<file path="src/rtl/wm_phase_timer_if.sv">
// wm_phase_timer_if: controller <-> phase timer signal bundle.
//   motor_on        controller motor command (wash cycle running)
//   drain_value_on  controller drain-valve command
//   drained         tub-empty sensor
//   cycle_timeout   wash cycle elapsed
//   spin_timeout    spin elapsed
//   busy            timer is counting a run
//   elapsed_ticks   ticks counted in the current run
// master: controller/sensor side. slave: the timer.
interface wm_phase_timer_if;
  logic        motor_on;
  logic        drain_value_on;
  logic        drained;
  logic        cycle_timeout;
  logic        spin_timeout;
  logic        busy;
  logic [15:0] elapsed_ticks;

  modport master (
    output motor_on, drain_value_on, drained,
    input  cycle_timeout, spin_timeout, busy, elapsed_ticks
  );

  modport slave (
    input  motor_on, drain_value_on, drained,
    output cycle_timeout, spin_timeout, busy, elapsed_ticks
  );
endinterface

</file>
<file path="src/rtl/wm_phase_timer.sv">
// wm_phase_timer: washing-machine wash/spin phase timer.
// A prescaler divides clk into ticks; the wash cycle times out after
// CYCLE_TICKS ticks of motor_on, the spin after SPIN_TICKS ticks of
// drain_value_on (started only when the tub reads drained).
// Ports:
//   clk    single clock, posedge
//   reset  synchronous, active-high
//   pause  (only with WM_TIMER_PAUSE_EN defined) freezes counting in RUN
//   tif    wm_phase_timer_if.slave: commands in, timeouts/busy/ticks out
// Optional feature macro: WM_TIMER_PAUSE_EN.
//
// state    | meaning
// IDLE     | waiting for motor_on, or drain_value_on with drained
// CYC_RUN  | counting the wash cycle
// CYC_DONE | wash cycle elapsed, waiting for motor_on to drop
// SPN_RUN  | counting the spin
// SPN_DONE | spin elapsed, waiting for drain_value_on to drop
module wm_phase_timer #(
  parameter int unsigned PRESCALE    = 100,
  parameter int unsigned CYCLE_TICKS = 600,
  parameter int unsigned SPIN_TICKS  = 300
) (
  input logic clk,
  input logic reset,
`ifdef WM_TIMER_PAUSE_EN
  input logic pause,
`endif
  wm_phase_timer_if.slave tif
);

  localparam logic [15:0] PRE_LAST  = 16'(PRESCALE - 1);
  localparam logic [15:0] CYC_LIMIT = 16'(CYCLE_TICKS);
  localparam logic [15:0] SPN_LIMIT = 16'(SPIN_TICKS);

  typedef enum logic [2:0] {
    IDLE     = 3'd0,
    CYC_RUN  = 3'd1,
    CYC_DONE = 3'd2,
    SPN_RUN  = 3'd3,
    SPN_DONE = 3'd4
  } state_t;

  state_t      state_q, state_d;
  logic [15:0] pre_q, pre_d;
  logic [15:0] elapsed_q, elapsed_d;
  logic        cycle_to_q, cycle_to_d;
  logic        spin_to_q, spin_to_d;

  logic        hold;
  logic        tick;
  logic [15:0] elapsed_inc;

`ifdef WM_TIMER_PAUSE_EN
  assign hold = pause;
`else
  assign hold = 1'b0;
`endif

  always_comb begin
    state_d     = state_q;
    pre_d       = pre_q;
    elapsed_d   = elapsed_q;
    tick        = (pre_q == PRE_LAST);
    elapsed_inc = elapsed_q + 16'd1;

    case (state_q)
      IDLE: begin
        // Counters sit at zero here, so entering a RUN state starts clean.
        pre_d     = '0;
        elapsed_d = '0;
        if (tif.motor_on) begin
          state_d = CYC_RUN;
        end else if (tif.drain_value_on && tif.drained) begin
          state_d = SPN_RUN;
        end
      end
      CYC_RUN: begin
        // Abort wins over a tick landing on the same edge.
        if (!tif.motor_on) begin
          state_d   = IDLE;
          pre_d     = '0;
          elapsed_d = '0;
        end else if (!hold) begin
          pre_d = tick ? 16'd0 : pre_q + 16'd1;
          if (tick) begin
            elapsed_d = elapsed_inc;
            if (elapsed_inc == CYC_LIMIT) state_d = CYC_DONE;
          end
        end
      end
      CYC_DONE: begin
        if (!tif.motor_on) begin
          state_d   = IDLE;
          pre_d     = '0;
          elapsed_d = '0;
        end
      end
      SPN_RUN: begin
        // drained is only an entry qualifier; once spinning it is ignored.
        if (!tif.drain_value_on) begin
          state_d   = IDLE;
          pre_d     = '0;
          elapsed_d = '0;
        end else if (!hold) begin
          pre_d = tick ? 16'd0 : pre_q + 16'd1;
          if (tick) begin
            elapsed_d = elapsed_inc;
            if (elapsed_inc == SPN_LIMIT) state_d = SPN_DONE;
          end
        end
      end
      SPN_DONE: begin
        if (!tif.drain_value_on) begin
          state_d   = IDLE;
          pre_d     = '0;
          elapsed_d = '0;
        end
      end
      default: begin
        state_d   = IDLE;
        pre_d     = '0;
        elapsed_d = '0;
      end
    endcase

    cycle_to_d = (state_d == CYC_DONE);
    spin_to_d  = (state_d == SPN_DONE);
  end

  always_ff @(posedge clk) begin
    if (reset) begin
      state_q    <= IDLE;
      pre_q      <= '0;
      elapsed_q  <= '0;
      cycle_to_q <= 1'b0;
      spin_to_q  <= 1'b0;
    end else begin
      state_q    <= state_d;
      pre_q      <= pre_d;
      elapsed_q  <= elapsed_d;
      cycle_to_q <= cycle_to_d;
      spin_to_q  <= spin_to_d;
    end
  end

  assign tif.cycle_timeout = cycle_to_q;
  assign tif.spin_timeout  = spin_to_q;
  assign tif.busy          = (state_q == CYC_RUN) || (state_q == SPN_RUN);
  assign tif.elapsed_ticks = elapsed_q;

endmodule

</file>
<file path="src/flat_wrapper.sv">
// flat-port wrapper written by rule: the top's interface ports become plain ports
module wm_phase_timer_flat 
#(
  parameter int unsigned PRESCALE    = 100,
  parameter int unsigned CYCLE_TICKS = 600,
  parameter int unsigned SPIN_TICKS  = 300
)
  (clk, reset, tif_motor_on, tif_drain_value_on, tif_drained, tif_cycle_timeout, tif_spin_timeout, tif_busy, tif_elapsed_ticks);
  wm_phase_timer_if tif_i ();
  input logic clk;
  input logic reset;
  input wire logic [$bits(tif_i.motor_on)-1:0] tif_motor_on;
  input wire logic [$bits(tif_i.drain_value_on)-1:0] tif_drain_value_on;
  input wire logic [$bits(tif_i.drained)-1:0] tif_drained;
  output wire logic [$bits(tif_i.cycle_timeout)-1:0] tif_cycle_timeout;
  output wire logic [$bits(tif_i.spin_timeout)-1:0] tif_spin_timeout;
  output wire logic [$bits(tif_i.busy)-1:0] tif_busy;
  output wire logic [$bits(tif_i.elapsed_ticks)-1:0] tif_elapsed_ticks;
  assign tif_i.motor_on = tif_motor_on;
  assign tif_i.drain_value_on = tif_drain_value_on;
  assign tif_i.drained = tif_drained;
  assign tif_cycle_timeout = tif_i.cycle_timeout;
  assign tif_spin_timeout = tif_i.spin_timeout;
  assign tif_busy = tif_i.busy;
  assign tif_elapsed_ticks = tif_i.elapsed_ticks;
  wm_phase_timer #(.PRESCALE(PRESCALE), .CYCLE_TICKS(CYCLE_TICKS), .SPIN_TICKS(SPIN_TICKS)) u_core (.clk(clk), .reset(reset), .tif(tif_i));
endmodule
</file>
<file path="config.mk">
export PLATFORM = asap7
export DESIGN_NAME = wm_phase_timer_flat
export DESIGN_NICKNAME = d
export VERILOG_FILES = /design/src/rtl/wm_phase_timer_if.sv /design/src/rtl/wm_phase_timer.sv /design/src/flat_wrapper.sv
export SDC_FILE = /design/constraint.sdc
export NUM_CORES = 1
export LEC_CHECK = 0
export BUFFER_PORTS_ARGS = -buffer_cell BUFx2_ASAP7_75t_R
export CORE_MARGIN = 2
export CORE_UTILIZATION = 53
export CORNER = TC
export CTS_CLUSTER_SIZE = 8
export DETAILED_ROUTE_END_ITERATION = 10
export GPL_TIMING_DRIVEN = 0
export PLACE_DENSITY_LB_ADDON = 0.08
export SYNTH_ARGS = -nofsm -noshare
export SYNTH_HDL_FRONTEND = slang
export SYNTH_SLANG_ARGS = --single-unit
</file>
<file path="constraint.sdc">
# times in ps, capacitances in fF
create_clock -name clk -period 314 [get_ports clk]
set_input_delay 31.4 -clock clk [delete_from_list [all_inputs] [get_ports clk]]
set_output_delay 31.4 -clock clk [all_outputs]
set_load 0.5 [all_outputs]
</file>
After elaboration in Yosys (flattened, before gate mapping)
Cells that the tools add are included.
- logic and storage cells: 43
- input bits: 5
- output and inout bits: 19
- flip-flop bits (word level): 37
- multiplexer cells: 21
- reduce and logical (&&, ||, !) cells: 4
- equal/unequal tests: 11
- $add $sub $neg: 2
- operator list (cell ; number):
    2-to-1 mux 16 bit ; 8
    case mux 16 bit (4 select lines) ; 2
    adder 16 x 1 -> 16 bit, second input constant ; 2
    2-to-1 mux 3 bit ; 10
    == test 16 x 10 -> 1 bit, second input constant ; 1
    == test 16 x 7 -> 1 bit, second input constant ; 1
    == test 16 x 9 -> 1 bit, second input constant ; 1
    case mux 3 bit (5 select lines) ; 1
    == test 3 x 2 -> 1 bit, second input constant ; 3
    == test 3 bit, second input constant ; 2
    != test 2 bit, second input constant ; 2
    == test 3 x 1 -> 1 bit, second input constant ; 1
    logical NOT 3 bit ; 1
    AND reduction 2 bit ; 1
    logical AND 1 bit ; 1
    logical OR 1 bit ; 1

Longest topological paths before layout
- word-level depth: 7
- mapped depth: 9
- gate-level depth less buffers: 7

Least setup slack after synthesis
No wires, ideal clock.
- path type: reg-to-reg
- start: register u_core.elapsed_q[1], in the netlist u_core.tif.elapsed_ticks[1]
- end: register u_core.state_q[1]
- setup time: 20.2 ps
- data required time: 293.8 ps
- stages on the path, launching flop included: 8
- clock period less this slack: 326.9 ps
- data arrival time: 306.8 ps
- path buffers: 1
- slack: -12.9 ps
- cell sequence: DFFHQNx1 OR5x1 BUFx6f OR4x2 OA21x2 OR4x1 NAND3x1 OA211x2
- cells in the longest elaborated chain, start to end: 6
- elaborated cells on any way between the ends: 10
- classes of those cells: 1 x add/sub; 2 x eq/ne; 7 x mux
- ends and longest elaborated chain (item ; RTL line ; text):
    from (decl) ; wm_phase_timer.sv:45 ; logic [15:0] elapsed_q, elapsed_d;
    from (signal assigned) ; wm_phase_timer.sv:140 ; elapsed_q <= elapsed_d;
    adder 16 x 1 -> 16 bit (*) ; wm_phase_timer.sv:64 ; elapsed_inc = elapsed_q + 16'd1;
    == test 16 x 9 -> 1 bit or == test 16 x 10 -> 1 bit (tied branches) ; wm_phase_timer.sv:108, wm_phase_timer.sv:87 ;
    2-to-1 mux 3 bit, on equally long branches ; wm_phase_timer.sv:108, wm_phase_timer.sv:87 ;
    2-to-1 mux 3 bit, on equally long branches ; wm_phase_timer.sv:106, wm_phase_timer.sv:85 ;
    2-to-1 mux 3 bit, on equally long branches ; wm_phase_timer.sv:100, wm_phase_timer.sv:79 ;
    case mux 3 bit (5 select lines) (*) ; wm_phase_timer.sv:66 ; case (state_q)
    to (signal assigned) ; wm_phase_timer.sv:138 ; state_q <= state_d;
    to (decl) ; wm_phase_timer.sv:43 ; state_t state_q, state_d;
Every way passes the cells marked *; elsewhere a longest branch is shown, timed or not.
A chain may end at the register's enable or synchronous reset.

Final worst setup path
- start: register u_core.elapsed_q[3], in the netlist u_core.tif.elapsed_ticks[3]
- end: register u_core.state_q[1]
Same word-level chain as after synthesis.

==> out/results.tsv <==
stage	metric	value	unit
synth	synthArstFlopShare	0	
hold_path	hold_class	in -> reg	
synth	synth.cells.most_frequent	DFFHQNx1 (36), INVx1 (26), AND3x1 (21), NAND2x1 (17), OR3x1 (17)	
floorplan	die_y	11.5	um
floorplan	dieWidth	11.5	um
cells_and_area	final_area	36.2	sq um
timing	hold_ws	3.36	ps
critical_path	critPathKind	reg -> reg	
grt	grt_start_max_net_pins	14	
synth	syn_inst	241	
critical_path	crit_arrival	365	ps
grt	grt_usage	0.0532	
synth	yosysMostFrequentCell	DFFHQNx1	
synth	synth-seq-area-share	0.353	
grt	grt_pass1_vias	2146	
route	wire_per_inst	1.65	um
cells_and_area	n_antenna_cell	0	
run_status	violations	negative setup slack	
timing	worst_slack	-7.06	ps
critical_path	rrSetupSlack	-7	ps
hold_path	holdPathStages	3	
critical_path	cp_max_fo	6	
clock_network	path_clk_slew	35	ps
synth	synth_cell_types	29	
route	first_pass_iters	4	
clock_network	clk_path_buf_depth	2	
critical_path	critPathSlowestCell	DFFHQNx1	
floorplan	rows	27	
critical_path	required	358	ps
cells_and_area	finalCoreUtilization	0.672	
synth	ys_dominant_reg_cell	DFFHQNx1	
placement	place_area	33.0	sq um
run_status	status	finished, violations left	
pwr	ir_drop	0.00151	V
timing	finalSetupTns	-7.06	ps
critical_path	reg2regPathDepth	7	
critical_path	timing.rr.end	u_core.state_q[1]	
critical_path	crit_chain	OR5x1, BUFx6f, OR4x2, OA21x2, OR4x1, NAND3x1, OA211x2	
timing	timing.fmax	3110	MHz
placement	place.detailed.hpwl	421	um
timing	finalMaxSlewViolations	0	
clock_network	clock_sinks	36	
critical_path	rr_startpoint	u_core.tif.elapsed_ticks[3]	
route	route.detailed.drc	0	
route	ant_nets	0	
synth	syn_area_per_cell	0.124	sq um
timing	relSlewSlack	0.785	
timing	period_minus_slack	321	ps
flow_run	maxCapViolCount	0	
floorplan	ioPinCount	24	
placement	io_buffers	23	
synth	synth_top_cell_area_share	0.353	
synth	synth_top_area_cell	DFFHQNx1	
placement	dp_cells	318	
clock_network	cts_htree_levels	2	
synth	synthTopCellsByArea	DFFHQNx1 (35%), AND3x1 (6.2%), OAI21x1 (5.5%)	
cells_and_area	area_delta_synth_final	21.6	%
clock_network	clk_latency	54	ps
placement	gp_congestion	0.569	
timing	grt_setup_unrepaired	yes	
grt	overflow	0	
timing	tightest_slew	68.9	ps
hold_path	hp-start	reset	
pwr	p_per_area	6860	mW/mm^2
clock_network	tritoncts	built	
cells_and_area	drive_above_1_share	0.368	
timing	skew	6.02	ps
route	vias	2385	
timing	hold_viol	0	
cells_and_area	nets	300	
grt	grt_first_pass_wirelength	964	um
clock_network	cts_buffers	5	
clock_network	cts-root-buf	BUFx2	
floorplan	core_area	53.9	sq um
critical_path	critPathMaxStageDelay	66	ps
critical_path	startpoint_type	flop	
floorplan	dieArea	132	sq um
timing	setup_viol_count_final	1	
cells_and_area	stdcell_count	350	
route	wirelength	576	um
synth	syn-num-nets	246	
timing	finalCritPeriodShare	1.02	
synth	yosysWarnings	1	
route	via_per_inst	6.81	
pwr	p_leak	37.9	nW
route	first_iter_violations	59	
synth	syn_area	29.8	sq um
critical_path	critical_path.startpoint	u_core.tif.elapsed_ticks[3]	
hold_path	hold_end	u_core.pre_q[9]	
critical_path	crit_path_end_kind	flop	
floorplan	initial_utilization	0.552	
synth	ys_ff_latch	36	
-- cell usage in the layout, fill, tap and decap left out, types with 5 or more instances in the layout --
cell / instances
OAI21x1: 14
NOR2x1: 6
AND4x1: 5
OA21x2: 11
NAND2x1: 16
OR2x2: 6
BUFx2: 34
AO21x1: 8
AND2x2: 10
INVx1: 25
OR4x1: 12
OR3x1: 17
AOI21x1: 6
AND3x1: 21
BUFx3: 25
OR5x1: 9
DFFHQNx1: 35
-- layout make-up --
class | count | area [sq um]
Tap cell | 54 | 1.57
Inverter | 27 | 1.21
Buffer | 9 | 0.875
Timing Repair Buffer | 49 | 3.98
Clock buffer | 8 | 0.889
Multi-Input combinational cell | 167 | 17.2
Sequential cell | 36 | 10.5
Fill cell | 299 | 17.7
-- where the power goes --
part           internal (mW)  switching (mW)  total [mW]  leakage (nW)
clock network         0.0485          0.0459      0.0944          1.09
logic                0.00824         0.00948      0.0178          28.9
registers              0.135        0.000926       0.136          7.94
total                  0.192          0.0563       0.248          37.9
-- cell families (layout without fill, tap and decap cells) --
kind of cell              after synthesis  count (layout)  share of synthesized area
and+or+nand+nor                       112             112                      0.360
DFF                                    36              36                      0.353
xor gates and xnor gates                5               5                     0.0269
AOI/OAI and AO/OA                      50              50                      0.186
buffers and inverters                  38              93                     0.0744
-- critical path: cells and delay by family, from the launching register on --
family | cells | cell delay [ps]
AO/OA/AOI/OAI | 2 | 49
buffers and inverters | 1 | 23
flip-flops | 1 | 66
AND/OR/NAND/NOR | 4 | 173
-- registers in the layout (all words and copies together) (netlist names) --
name / cells
u_core.tif.elapsed_ticks: 16
u_core.state_q: 3
u_core.tif.cycle_timeout: 1
u_core.pre_q: 16
-- timing repair --
action,CTS,global route
pin swaps,12,11
resized for setup,4,5
setup endpoints to repair,24,21
setup buffers,19,5
hold endpoints to repair,3,0
hold buffers,2,0
-- worst max path at each step --
stage                        endpoint  slack [ps]  depth (start not counted)
finish              u_core.state_q[1]          -7                          7
global route        u_core.state_q[1]         -11                          7
CTS                 u_core.state_q[1]          -8                          8
detailed placement  u_core.state_q[1]         -26                          7
global placement    u_core.state_q[1]         -26                          8
floorplan           u_core.state_q[1]         -12                          8
-- metrics by stage --
step           power [mW]  setup slack [ps]
3_5_place_dp        0.159             -25.7
6_report            0.248             -7.06
5_1_grt             0.255             -10.7
2_1_floorplan       0.155             -12.0
4_1_cts             0.249             -7.74
3_3_place_gp        0.159             -26.3
-- metal layers --
| metal | track usage | wire (um) | vias up |
|---|---|---|---|
| M1 | - | - | 970 |
| M2 | 0.125 | 248 | 1270 |
| M3 | 0.104 | 272 | 127 |
| M4 | 0.0158 | 40 | 18 |
| M5 | 0.0132 | 14 | 0 |
| M6 | 0 | 0 | 0 |
| M7 | 0 | 0 | - |
Note: power is estimated with default switching activity, not from simulation.
